`config.mk`:
```
export PLATFORM = asap7
export DESIGN_NAME = mem_bus_bridge
export DESIGN_NICKNAME = d
export VERILOG_FILES = /design/src/rtl/mem_bridge_pkg.sv /design/src/rtl/bridge_timeout_counter.sv /design/src/rtl/gen_reg.sv /design/src/rtl/mem_bus_bridge.sv
export SDC_FILE = /design/constraint.sdc
export NUM_CORES = 1
export LEC_CHECK = 0
export BUFFER_PORTS_ARGS = -buffer_cell BUFx4_ASAP7_75t_R
export CORE_ASPECT_RATIO = 1.2
export CORE_MARGIN = 1.2
export CORE_UTILIZATION = 40
export CORNER = TC
export CTS_BUF_LIST = BUFx4_ASAP7_75t_R
export DETAILED_ROUTE_END_ITERATION = 10
export PLACE_DENSITY_LB_ADDON = 0.2
export SLEW_MARGIN = 5
export SYNTH_ARGS = -nofsm -noshare
export SYNTH_HDL_FRONTEND = slang
export SYNTH_SLANG_ARGS = --single-unit
```
`constraint.sdc`:
```
# times in ps, capacitances in fF
create_clock -name clk -period 320 [get_ports clk]
set_input_delay 32 -clock clk [delete_from_list [all_inputs] [get_ports clk]]
set_output_delay 32 -clock clk [all_outputs]
set_load 5 [all_outputs]
```
`src/rtl/mem_bridge_pkg.sv`:
```
// Shared types and defaults for the memory bus bridge.
package mem_bridge_pkg;

    typedef enum logic [1:0] {
        ST_IDLE   = 2'd0,
        ST_ACCESS = 2'd1,
        ST_HOLD   = 2'd2
    } state_t;

    localparam int          ADDR_W_DEF     = 13;
    localparam int          DATA_W_DEF     = 8;
    localparam logic [7:0]  ABORT_DATA_DEF = 8'hFF;

    // Counter only needs to reach TIMEOUT-1; the +1 keeps width >= 1 for TIMEOUT = 1.
    function automatic int cnt_width(input int timeout);
        return $clog2(timeout + 1);
    endfunction

endpackage

```
`src/rtl/bridge_timeout_counter.sv`:
```
// Counts ACCESS cycles; tc flags the last cycle allowed before an abort.
module bridge_timeout_counter
    import mem_bridge_pkg::*;
#(
    parameter int TIMEOUT = 15
) (
    input  logic clk,
    input  logic rst,
    input  logic clr,
    input  logic en,
    output logic tc
);

    localparam int            CW   = cnt_width(TIMEOUT);
    localparam logic [CW-1:0] LAST = CW'(TIMEOUT - 1);

    logic [CW-1:0] cnt;

    // Clear has priority; the FSM leaves ACCESS at LAST so no wrap is needed.
    always_ff @(posedge clk or negedge rst) begin
        if (!rst)     cnt <= '0;
        else if (clr) cnt <= '0;
        else if (en)  cnt <= cnt + 1'b1;
    end

    assign tc = (cnt == LAST);

endmodule

```
`src/rtl/gen_reg.sv`:
```
// Generic enabled register with asynchronous active-low clear.
module gen_reg #(
    parameter int W = 1
) (
    input  logic         clk,
    input  logic         rst,
    input  logic         en,
    input  logic [W-1:0] d,
    output logic [W-1:0] q
);

    // Load on enable, hold otherwise.
    always_ff @(posedge clk or negedge rst) begin
        if (!rst)    q <= '0;
        else if (en) q <= d;
    end

endmodule

```
`src/rtl/mem_bus_bridge.sv`:
```
// Bridges the data-path memory port to a variable-latency req/ack byte bus,
// stalling the controller and aborting with a sticky error on timeout.
module mem_bus_bridge
    import mem_bridge_pkg::*;
#(
    parameter int              ADDR_W     = ADDR_W_DEF,
    parameter int              DATA_W     = DATA_W_DEF,
    parameter int              TIMEOUT    = 15,
    parameter logic [DATA_W-1:0] ABORT_DATA = DATA_W'(ABORT_DATA_DEF)
) (
    input  logic              clk,
    input  logic              rst,
    input  logic [ADDR_W-1:0] cpu_addr,
    input  logic [DATA_W-1:0] cpu_wdata,
    input  logic              cpu_read,
    input  logic              cpu_write,
    output logic [DATA_W-1:0] cpu_rdata,
    output logic              cpu_stall,
    output logic              cpu_done,
    output logic              bus_req,
    output logic              bus_we,
    output logic [ADDR_W-1:0] bus_addr,
    output logic [DATA_W-1:0] bus_wdata,
    input  logic [DATA_W-1:0] bus_rdata,
    input  logic              bus_ack,
    output logic              err,
    input  logic              err_clr
);

    state_t state, state_nxt;
    logic   load;
    logic   tc;
    logic   in_access;
    logic   to_abort;
    logic   hold_we;

    // State register.
    always_ff @(posedge clk or negedge rst) begin
        if (!rst) state <= ST_IDLE;
        else      state <= state_nxt;
    end

    // Next state and controller-facing strobes.
    always_comb begin
        state_nxt = state;
        load      = 1'b0;
        cpu_stall = 1'b0;
        cpu_done  = 1'b0;
        bus_req   = 1'b0;
        unique case (state)
            ST_IDLE: begin
                cpu_stall = cpu_read | cpu_write;
                if (cpu_read | cpu_write) begin
                    load      = 1'b1;
                    state_nxt = ST_ACCESS;
                end
            end
            ST_ACCESS: begin
                cpu_stall = 1'b1;
                bus_req   = 1'b1;
                if (bus_ack || tc) state_nxt = ST_HOLD;
            end
            ST_HOLD: begin
                cpu_done  = 1'b1;
                state_nxt = ST_IDLE;
            end
            default: state_nxt = ST_IDLE;
        endcase
    end

    assign in_access = (state == ST_ACCESS);
    // A coincident ack wins over the timeout.
    assign to_abort  = in_access && !bus_ack && tc;

    // Holding registers: bus side sees only these, never the live cpu inputs.
    gen_reg #(.W(ADDR_W)) u_addr_reg (
        .clk (clk), .rst (rst), .en (load), .d (cpu_addr),  .q (bus_addr)
    );
    gen_reg #(.W(DATA_W)) u_wdata_reg (
        .clk (clk), .rst (rst), .en (load), .d (cpu_wdata), .q (bus_wdata)
    );
    // Write wins when read and write are both requested.
    gen_reg #(.W(1)) u_we_reg (
        .clk (clk), .rst (rst), .en (load), .d (cpu_write), .q (hold_we)
    );

    assign bus_we = hold_we;

    bridge_timeout_counter #(.TIMEOUT(TIMEOUT)) u_tmo (
        .clk (clk),
        .rst (rst),
        .clr (load),
        .en  (in_access),
        .tc  (tc)
    );

    // Read data latch: ack data on success, abort pattern on timeout, else hold.
    always_ff @(posedge clk or negedge rst) begin
        if (!rst) begin
            cpu_rdata <= '0;
        end else if (in_access && !hold_we) begin
            if (bus_ack)  cpu_rdata <= bus_rdata;
            else if (tc)  cpu_rdata <= ABORT_DATA;
        end
    end

    // Sticky timeout flag; a new abort beats a simultaneous clear.
    always_ff @(posedge clk or negedge rst) begin
        if (!rst)         err <= 1'b0;
        else if (to_abort) err <= 1'b1;
        else if (err_clr)  err <= 1'b0;
    end

endmodule
```
---- After elaboration in Yosys (flattened, before gate mapping) ----
Index checks and enable logic that the tools add are counted.
word-level totals
  RAM bits ................................ 0
  output and inout bits ................... 34
  latch bits .............................. 0
  memory bits (read-only) ................. 0
  input port bits ......................... 35
  bits in registers ....................... 37
  memories kept ........................... 0
  word-level logic and storage cells ...... 40
cells by class
  equal/unequal tests ..................... 5
  shifts and indexed selects .............. 0
  divide/modulo/power cells ............... 0
  add/sub/neg operators ................... 1
  magnitude comparators ................... 0
  bitwise operators ....................... 1
  mux-type cells .......................... 14
  reduce and logical (&&, ||, !) cells .... 12
  $mul .................................... 0
operators with widths
  kind                   number
  $mux W8                2
  $mux W4                2
  $mux W1                6
  $reduce_bool A2 Y1     3
  $add A4 B1 Y4 const B  1
  $eq A4 B4 Y1 const B   1
  $mux W2                2
  $pmux W2 S2            1
  $reduce_and A2 Y1      2
  $logic_and A1 B1 Y1    3
  $eq A2 B1 Y1 const B   1
  $eq A2 B2 Y1 const B   1
  $logic_not A1 Y1       2
  $logic_not A2 Y1       1
  $ne A2 B1 Y1 const B   1
  $ne A2 B2 Y1 const B   1
  $pmux W1 S2            1
  $logic_or A1 B1 Y1     1
  $or A1 B1 Y1           1

---- Logic depth before layout (Yosys ltp) ----
Gate-level depths: netlist (run 1).
  depth after elaboration ................. 4
  depth in mapped cells ................... 6

---- Cells and area by module ----
From an unflattened synthesis (run 1), not the netlist that was laid out.
second synthesis, totals
  cells, all modules ...................... 174
  area, all modules ....................... 25.792 um2
by module, submodules not included
  module                  cells each  area an instance (um2)  times used
  gen_reg (u_addr_reg)    56          8.529                   1
  mem_bus_bridge          54          8.019                   1
  gen_reg (u_wdata_reg)   35          5.380                   1
  bridge_timeout_counter  24          3.208                   1
  gen_reg (u_we_reg)      5           0.656                   1

---- Least setup slack after synthesis (run 1) ----
No wires, ideal clock.
  path type ............................... register to register
  start ................................... reg state[0]
  end ..................................... reg u_tmo.cnt[1]
  stages on the path, launching flop included .. 6
  setup time .............................. 27.1 ps
  data arrival time ....................... 201.0 ps
  path slack .............................. 91.8 ps
  clock period less this slack ............ 228.2 ps
  data required time ...................... 292.9 ps
  path buffers ............................ 2
  cell sequence ........................... DFFASRHQNx1 > OA211x2 > BUFx6f > AO21x1 > BUFx6f > AOI22x1
on the way
  word-level cells in the longest chain between the ends .. 3
ends and longest elaborated chain
  item                                           RTL line                      text
  start: declaration                             mem_bus_bridge.sv:30          state_t state, state_nxt;
  start signal: assignment                       mem_bus_bridge.sv:40          else state <= state_nxt;
  $logic_not A2 Y1                               mem_bus_bridge.sv:50          unique case (state)
  $mux W1                                        mem_bus_bridge.sv:50
  $mux W4 or $reduce_bool A2 Y1 (tied branches)  n/a
  end signal: assignment                         bridge_timeout_counter.sv:23  else if (en) cnt <= cnt + 1'b1;
  end: declaration                               bridge_timeout_counter.sv:17  logic [CW-1:0] cnt;
Several ways; a longest one is shown, not always the timed one.
A chain may end at the register's enable or synchronous reset.

---- Worst setup path in the final report (run 1) ----
  start ................................... reg state[1]
  end ..................................... out cpu_done
on the way
  word-level cells in the longest chain between the ends .. 2
ends and longest elaborated chain
  item              RTL line              text
  $eq A2 B2 Y1      mem_bus_bridge.sv:50
  $mux W1           mem_bus_bridge.sv:50
  end: declaration  mem_bus_bridge.sv:19  output logic cpu_done,
Every way passes these cells.

==> results of run 1 <==
[worst max-delay path: cells and delay by family, from the launching register on]
kind                   cells  cell delay, ps
DFF                        1              62
buffers and inverters      3             121
and+or+nand+nor            1              35
[final timing paths]
kind,from,endpoint,cells past startpoint
setup reg to reg,state[1],u_addr_reg.q[8],4
hold reg to reg,err,err,1
setup / recovery,state[1],cpu_done,4
max in group asynchronous,rst,cpu_rdata[1],3
hold / removal,err_clr,err,3
min in group asynchronous,rst,u_wdata_reg.q[0],3
[registers in the layout (all words and copies together), names as in the netlist]
register       cells
u_tmo.cnt          4
cpu_rdata          8
u_wdata_reg.q      8
u_we_reg.q         1
err                1
u_addr_reg.q      13
state              2
[per-layer routing]
metal / up-vias / track usage / wire [um] / part of all wire
M1: 774 / - / - / -
M2: 1021 / 0.132 / 223 / 0.39
M3: 116 / 0.113 / 247 / 0.44
M4: 40 / 0.0251 / 46 / 0.081
M5: 0 / 0.0353 / 50 / 0.088
M6: 0 / 0 / 0 / 0
M7: - / 0 / 0 / 0
[area by class of cell]
type                            instances  area (sq um)  area share
Multi-Input combinational cell         95          10.6       0.277
Clock inverter                          2         0.131     0.00344
Tap cell                               66          1.92      0.0504
Timing Repair Buffer                   76          7.60       0.199
Tie cell                               37          1.62      0.0424
Inverter                               38          1.69      0.0443
Sequential cell                        37          14.0       0.367
Clock buffer                            6         0.612      0.0160
[stage by stage]
stage | cells | util | power [uW]
2_1_floorplan | 220 | - | 637
3_3_place_gp | 346 | 0.556 | 757
3_5_place_dp | 346 | 0.556 | 760
4_1_cts | 356 | 0.570 | 842
5_1_grt | 357 | 0.571 | 867
6_report | 357 | 0.571 | 836
[cell usage after synthesis]
master       number
AO31x2            9
INVx1            37
AND2x2           23
TIEHIx1           1
BUFx6f            5
AO21x1           16
AOI22x1           1
OR4x1            10
DFFASRHQNx1      37
AND4x1            2
AND3x1            1
XNOR2x2           1
OR2x2             1
NOR2x1            2
NAND2x1           2
AO21x2            8
BUFx3             3
OR3x1             5
OAI21x1           2
BUFx2             5
AOI211x1          1
OAI22x1           2
INVx3             1
OA211x2           9
[placed cells by master, fill, tap and decap left out]
| cell type | Yosys | routed |
|---|---|---|
| INVx2 | 0 | 1 |
| BUFx2 | 5 | 3 |
| AND4x1 | 2 | 2 |
| BUFx4 | 0 | 74 |
| INVx1 | 37 | 37 |
| AOI22x1 | 1 | 1 |
| AO21x2 | 8 | 8 |
| DFFASRHQNx1 | 37 | 37 |
| NAND2x1 | 2 | 2 |
| TIEHIx1 | 1 | 37 |
| OR3x1 | 5 | 5 |
| OR2x2 | 1 | 1 |
| OAI21x1 | 2 | 2 |
| AND3x1 | 1 | 1 |
| AOI211x1 | 1 | 1 |
| AO21x1 | 16 | 16 |
| AND2x2 | 23 | 23 |
| INVx3 | 1 | 2 |
| AO31x2 | 9 | 9 |
| OAI22x1 | 2 | 2 |
| OR4x1 | 10 | 10 |
| XNOR2x2 | 1 | 1 |
| OA211x2 | 9 | 9 |
| NOR2x1 | 2 | 2 |
| BUFx3 | 3 | 5 |
[logic make-up after synthesis]
group | Yosys count | share of synthesized area
AND/OR/NAND/NOR | 46 | 0.152
flip-flops | 37 | 0.507
XOR/XNOR | 1 | 0.00579
other | 1 | 0.00158
AO/OA/AOI/OAI | 48 | 0.224
buffers and inverters | 51 | 0.110
[power breakdown]
group / total (uW) / switching [uW] / internal, uW
registers: 244 / 25.7 / 218
logic: 510 / 279 / 230
clock network: 82.3 / 46.4 / 35.9
==> impl_metrics.py, run 1 <==
metrics = {
    "run_status": {
        "status": "finished, final reports clean",
    },
    "sta": {
        "fin_crit_ps": 309,
        "setup_viol": 0,
        "final.setup.tns_ps": 0,
        "fin_crit_sh": 0.964,
        "relSlewSlack": 0.673,
        "postLayoutSetupSlackWorst_ps": 11.4,
        "holdWs_ps": 1.34,
        "rsz0062_at_grt": "false",
        "finalHoldViolCount": 0,
        "fmax_mhz": 3240,
        "skew_ps": 3.25,
        "drv_slew": 0,
        "worstMarginPinSlew_ps": 105,
    },
    "cells_and_area": {
        "layout-drive-gt1-share": 0.467,
        "fin_area_sq_um": 38.2,
        "syn_to_final_growth_pct": 37.9,
        "fin_nets": 325,
        "antennaDiodeCount": 0,
        "nFillCells": 397,
    },
    "synthesis": {
        "synth_cell_type_count": 24,
        "synthTopCellsByArea": "DFFASRHQNx1, AO31x2, AND2x2",
        "synth_top_area_frac": 0.507,
        "mappedNetlistArea_sq_um": 27.7,
        "synth-seq-cells": 37,
        "synth_warnings": 1,
        "synth_top_area_cell": "DFFASRHQNx1",
        "ys_seq_area_frac": 0.507,
        "netlist_instances": 184,
        "synth_area_per_cell_sq_um": 0.150,
    },
    "clock_network": {
        "clockBufferDepth": 2,
        "insertion_delay_ps": 55,
        "cts_sinks": 37,
        "cts_tree": "built",
        "clkTransAtPathRegs_ps": 24,
        "cts_buffers": 5,
        "cts_hold_buf": 2,
        "h-tree-depth": 2,
        "ctsResizeCount": 0,
        "cts_root_buf": "BUFx4",
        "cts_setup_buffers": 0,
    },
    "critical_path": {
        "critPathMaxFanout": 16,
        "r2r_setup_slack_ps": 76,
        "cp.required_ps": 288,
        "slowest_delay_ps": 62,
        "cp_slowest_cell": "DFFASRHQNx1",
        "endpoint_kind": "output pin",
        "crit_chain": "BUFx3 > INVx1 > AND2x2 > BUFx4",
        "arrival_ps": 277,
        "critPathKind": "register to output pin",
        "cp-start-kind": "register",
    },
    "placed_design": {
        "dp_slack_ps": 76.0,
        "place_area_sq_um": 37.2,
        "post-dp-hpwl_um": 430,
        "gp_congestion": 0.506,
        "port_buffers": 68,
    },
    "grt": {
        "grt.overflow.total": 0,
        "grt_usage": 0.0618,
        "grt_pass1_wl_um": 902,
        "grt_max_degree": 38,
        "grt_pass1_vias": 1970,
    },
    "floorplanning": {
        "die_height_um": 11.5,
        "die_w_um": 9.99,
        "row_count": 33,
        "io_pins": 69,
        "dieArea_sq_um": 115,
        "start_util": 0.414,
        "core-area_sq_um": 66.9,
    },
    "pwr": {
        "power_density_nw_per_um2": 21900,
        "p_leak_uw": 0.0266,
        "ir_drop_uv": 3640,
    },
    "routing": {
        "postRouteAntennaNets": 0,
        "vias": 1951,
        "drtIter0Drc": 12,
        "remaining_drc_errors": 0,
        "drt-pass1-iter-count": 4,
        "wl_per_cell_um": 1.59,
        "vias_per_cell": 5.46,
        "wirelength_um": 567,
    },
    "job": {
        "maxCapViolations": 0,
    },
    "min_path": {
        "hp-class": "input pin to register",
    },
}
(Power assumes the default switching activity.)
==> run 2: changes to the inputs <==
--- a/config.mk
+++ b/config.mk
@@ -13,6 +13,8 @@
 export CTS_BUF_LIST = BUFx4_ASAP7_75t_R
 export DETAILED_ROUTE_END_ITERATION = 10
 export PLACE_DENSITY_LB_ADDON = 0.2
+export REMOVE_ABC_BUFFERS = 1
+export SKIP_LAST_GASP = 1
 export SLEW_MARGIN = 5
 export SYNTH_ARGS = -nofsm -noshare
 export SYNTH_HDL_FRONTEND = slang
==> run 2 against run 1 <==
  * Register-to-register slack got worse by 3 ps
  * Largest cell class unchanged
  * Die area is the same
  * Clock-buffer cell count is the same
  * Sequential power about the same
  * Clock skew down 0.60 ps
  * Maximum frequency increased by 1.1%
  * Largest power group unchanged
  * Global-route usage about the same
  * Critical endpoint unchanged
  * First-iteration DRC count rose to 3.0 times the previous value
  * Sequential share of layout area is 0.14 points higher
  * Clock power decreased by 5.6%
==> impl_metrics.py, run 2 (synthesis gave the netlist of run 1 again) <==
metrics = {
    "sta": {
        "relSlewSlack": 0.715,
        "fmax_mhz": 3280,
        "skew_ps": 2.66,
        "final.setup.tns_ps": 0,
        "drv_slew": 0,
        "worstMarginPinSlew_ps": 91.3,
        "rsz0062_at_grt": "false",
        "fin_crit_ps": 305,
        "fin_crit_sh": 0.954,
        "postLayoutSetupSlackWorst_ps": 14.9,
        "setup_viol": 0,
        "finalHoldViolCount": 0,
    },
    "critical_path": {
        "critPathMaxFanout": 16,
        "critPathKind": "register to output pin",
        "cp_slowest_cell": "DFFASRHQNx1",
        "slowest_delay_ps": 61,
        "cp.required_ps": 288,
        "endpoint_kind": "output pin",
        "cp-start-kind": "register",
        "arrival_ps": 273,
        "crit_chain": "BUFx3 > INVx1 > AND2x2 > BUFx4",
    },
    "clock_network": {
        "cts_setup_buffers": 0,
        "cts_buffers": 5,
        "cts_root_buf": "BUFx4",
        "clockBufferDepth": 2,
        "cts_sinks": 37,
        "ctsResizeCount": 0,
        "cts_tree": "built",
        "clkTransAtPathRegs_ps": 21,
        "h-tree-depth": 2,
        "insertion_delay_ps": 55,
    },
    "routing": {
        "wirelength_um": 563,
        "drtIter0Drc": 36,
        "postRouteAntennaNets": 0,
        "remaining_drc_errors": 0,
        "wl_per_cell_um": 1.59,
        "vias_per_cell": 5.54,
        "drt-pass1-iter-count": 2,
        "vias": 1966,
    },
    "grt": {
        "grt.overflow.total": 0,
        "grt_usage": 0.0619,
        "grt_max_degree": 38,
        "grt_pass1_wl_um": 914,
        "grt_pass1_vias": 1922,
    },
    "placed_design": {
        "gp_congestion": 0.516,
        "dp_slack_ps": 77.1,
        "port_buffers": 68,
        "post-dp-hpwl_um": 431,
    },
    "floorplanning": {
        "row_count": 33,
        "dieArea_sq_um": 115,
        "start_util": 0.414,
        "die_w_um": 9.99,
        "die_height_um": 11.5,
        "core-area_sq_um": 66.9,
        "io_pins": 69,
    },
    "cells_and_area": {
        "top_regs": "u_addr_reg.q (13), cpu_rdata (8), u_wdata_reg.q (8)",
        "nFillCells": 372,
        "layout_common_cells": "BUFx4, INVx1, DFFASRHQNx1, TIEHIx1, AND2x2",
        "largest_reg_flops": 13,
        "layout-drive-gt1-share": 0.464,
        "multi_input_area_sq_um": 10.6,
        "top_register": "u_addr_reg.q",
        "register_area_sq_um": 14.0,
        "layout_commonest_cell": "BUFx4",
        "antennaDiodeCount": 0,
        "fin_nets": 324,
        "syn_to_final_growth_pct": 37.3,
    },
    "pwr": {
        "ir_drop_uv": 4030,
        "power_density_nw_per_um2": 21900,
        "p_leak_uw": 0.0265,
        "p_total_uw": 832,
    },
    "min_path": {
        "hp-class": "input pin to async pin",
    },
    "job": {
        "maxCapViolations": 0,
    },
    "run_status": {
        "status": "finished, final reports clean",
    },
}
run 2: cell types whose count changed in the layout (fill, tap and decap cells not counted), sizes merged:
cell,delta
INV,-1
BUF,-1
run 2: path summary, 6_finish.rpt:
path / from / to / slack (ps) / depth (start not counted)
worst max-delay path: state[1] / cpu_done / 15 / 4
worst min-delay path: rst / u_addr_reg.q[4] / 3 / 2
worst max register to register: state[1] / u_addr_reg.q[8] / 73 / 4
worst min register to register: err / err / 57 / 1
max in group asynchronous: rst / u_addr_reg.q[10] / 288 / 2
min in group clk: err_clr / err / 3 / 3
run 2: critical path: cells and delay by family (launching register included):
kind | cells | cell delay, ps
buffers and inverters | 3 | 117
and+or+nand+nor | 1 | 34
DFF | 1 | 61
run 2: through the flow:
| step | hold slack, ps | util | instances | cell area (sq um) |
|---|---|---|---|---|
| after global placement | 49.8 | 0.556 | 346 | 37.2 |
| after global routing | 0.869 | 0.569 | 355 | 38.0 |
| after CTS | 2.77 | 0.569 | 355 | 38.0 |
| final | 2.86 | 0.569 | 355 | 38.0 |
| after detailed placement | 50.0 | 0.556 | 346 | 37.2 |
| after floorplan | 10.8 | - | 207 | 27.9 |
run 2: final cells by class:
| cell class | count | share of cell area |
|---|---|---|
| Multi-Input combinational cell | 95 | 0.278 |
| Inverter | 38 | 0.0445 |
| Timing Repair Buffer | 75 | 0.198 |
| Tap cell | 66 | 0.0506 |
| Tie cell | 37 | 0.0426 |
| Clock inverter | 1 | 0.00153 |
| Sequential cell | 37 | 0.369 |
| Clock buffer | 6 | 0.0161 |
run 2: report_power, final:
group,switching [uW],internal (uW)
logic,280,230
clock network,43.1,34.6
registers,25.3,218
run 2: per-layer routing:
layer	up-vias	GRT usage	wire length (um)
M1	771	-	-
M2	1042	0.135	218
M3	124	0.112	251
M4	29	0.0329	66
M5	0	0.0261	26
M6	0	0	0
M7	-	0	0
run 2: repair_timing:
| item | CTS | global route |
|---|---|---|
| endpoints found under the hold margin | 38 | 0 |
| endpoints found under the setup margin | 0 | 0 |
| hold buffers | 2 | 0 |
==> run 3: changes to the inputs <==
--- a/config.mk
+++ b/config.mk
@@ -8,10 +8,11 @@
 export BUFFER_PORTS_ARGS = -buffer_cell BUFx4_ASAP7_75t_R
 export CORE_ASPECT_RATIO = 1.2
 export CORE_MARGIN = 1.2
-export CORE_UTILIZATION = 40
+export CORE_UTILIZATION = 45
 export CORNER = TC
 export CTS_BUF_LIST = BUFx4_ASAP7_75t_R
 export DETAILED_ROUTE_END_ITERATION = 10
+export HOLD_SLACK_MARGIN = 12.0
 export PLACE_DENSITY_LB_ADDON = 0.2
 export REMOVE_ABC_BUFFERS = 1
 export SKIP_LAST_GASP = 1
==> run 3 against run 2 <==
  * Combinational power about the same
  * Sequential power about the same
  * Power up 0.60%
  * Critical path depth unchanged
  * Core utilization up 7.6 points
  * First-iteration DRC count down 2.8%
  * Global-route usage up 0.86 points
  * Clock-buffer cell count unchanged
  * Via count up 0.81%
  * Cell area up 0.42%
  * Largest power group unchanged
==> impl_metrics.py, run 3 (synthesis gave the netlist of run 1 again) <==
metrics = {
    "cells_and_area": {
        "nFillCells": 336,
        "layout-drive-gt1-share": 0.471,
        "top_regs": "u_addr_reg.q (13), cpu_rdata (8), u_wdata_reg.q (8)",
        "fin_nets": 327,
        "antennaDiodeCount": 0,
        "layout_commonest_cell": "BUFx4",
        "multi_input_area_sq_um": 10.6,
        "top_register": "u_addr_reg.q",
        "layout_common_cells": "BUFx4, INVx1, DFFASRHQNx1, TIEHIx1, AND2x2",
        "syn_to_final_growth_pct": 37.9,
        "largest_reg_flops": 13,
        "register_area_sq_um": 14.0,
    },
    "sta": {
        "finalHoldViolCount": 0,
        "fmax_mhz": 3290,
        "final.setup.tns_ps": 0,
        "skew_ps": 2.68,
        "fin_crit_sh": 0.950,
        "worstMarginPinSlew_ps": 163,
        "setup_viol": 0,
        "drv_slew": 0,
        "rsz0062_at_grt": "false",
        "fin_crit_ps": 304,
        "relSlewSlack": 0.490,
        "postLayoutSetupSlackWorst_ps": 15.9,
    },
    "placed_design": {
        "post-dp-hpwl_um": 431,
        "gp_congestion": 0.571,
        "port_buffers": 68,
        "dp_slack_ps": 77.7,
    },
    "clock_network": {
        "cts_sinks": 37,
        "clkTransAtPathRegs_ps": 22,
        "cts_tree": "built",
        "insertion_delay_ps": 55,
        "cts_buffers": 5,
        "h-tree-depth": 2,
        "cts_root_buf": "BUFx4",
        "ctsResizeCount": 0,
        "cts_setup_buffers": 0,
        "clockBufferDepth": 2,
    },
    "floorplanning": {
        "dieArea_sq_um": 105,
        "die_height_um": 11.0,
        "row_count": 31,
        "core-area_sq_um": 59.2,
        "io_pins": 69,
        "start_util": 0.468,
        "die_w_um": 9.56,
    },
    "routing": {
        "remaining_drc_errors": 0,
        "wirelength_um": 577,
        "wl_per_cell_um": 1.63,
        "drt-pass1-iter-count": 3,
        "vias": 1982,
        "vias_per_cell": 5.58,
        "drtIter0Drc": 35,
        "postRouteAntennaNets": 0,
    },
    "grt": {
        "use_m2": 0.151,
        "grt_max_degree": 38,
        "groute.layer.m4.usage": 0.0293,
        "grt_usage": 0.0705,
        "grt_pass1_wl_um": 947,
        "grt.m3_usage": 0.135,
        "grt.overflow.total": 0,
        "top_usage_layer": "M2",
        "grt_pass1_vias": 2073,
    },
    "critical_path": {
        "critPathMaxFanout": 16,
        "cp-start-kind": "register",
        "arrival_ps": 272,
        "cp.required_ps": 288,
        "endpoint_kind": "output pin",
        "critPathKind": "register to output pin",
    },
    "pwr": {
        "p_leak_uw": 0.0268,
        "ir_drop_uv": 5690,
        "p_total_uw": 837,
        "power_density_nw_per_um2": 21900,
    },
    "job": {
        "maxCapViolations": 0,
    },
    "min_path": {
        "hp-class": "input pin to register",
    },
    "run_status": {
        "status": "finished, final reports clean",
    },
}
-- run 3: final timing paths --
| check | depth (start not counted) | endpoint | from | slack, ps |
|---|---|---|---|---|
| max | 4 | cpu_done | state[1] | 16 |
| min in group asynchronous | 3 | u_wdata_reg.q[2] | rst | 39 |
| max reg2reg | 5 | err | state[1] | 73 |
| max in group asynchronous | 3 | err | rst | 244 |
| min | 3 | u_we_reg.q | cpu_write | 17 |
| min reg2reg | 2 | u_addr_reg.q[4] | u_addr_reg.q[4] | 70 |
-- run 3: worst max-delay path, stage by stage (launching register included) --
cell,delay (ps)
DFFASRHQNx1,61
BUFx3,39
INVx1,52
AND2x2,34
BUFx4,29
-- run 3: final cells by class --
class                      instances  share of cell area
clock buffer                       6              0.0160
clock inverter                     2             0.00305
inverter                          38              0.0443
multi-input combinational         95               0.277
sequential                        37               0.367
tap                               62              0.0473
tie                               37              0.0424
timing repair buffer              78               0.203
-- run 3: stage by stage --
step / area [sq um] / util / instances / hold slack, ps
final: 38.2 / 0.645 / 355 / 16.7
after global routing: 38.2 / 0.645 / 355 / 15.0
after CTS: 38.2 / 0.645 / 355 / 15.9
after detailed placement: 37.1 / 0.626 / 342 / 50.2
after global placement: 37.1 / 0.626 / 342 / 49.9
after floorplan: 27.9 / - / 207 / 10.8
-- run 3: power by group --
part           internal [uW]  total [uW]  switching [uW]
Clock                   35.4        80.2            44.8
Sequential               218         246            27.9
Combinational            231         511             280
-- run 3: timing repair --
| action | 4_1_cts | 5_1_grt |
|---|---|---|
| setup endpoints to repair | 0 | 0 |
| hold endpoints to repair | 38 | 0 |
| hold buffers | 5 | 0 |
-- run 3: per-layer routing --
layer  share of wire  routed length [um]
M2              0.36                 210
M3              0.47                 271
M4              0.10                  60
M5             0.059                  34
M6                 0                   0
M7                 0                   0
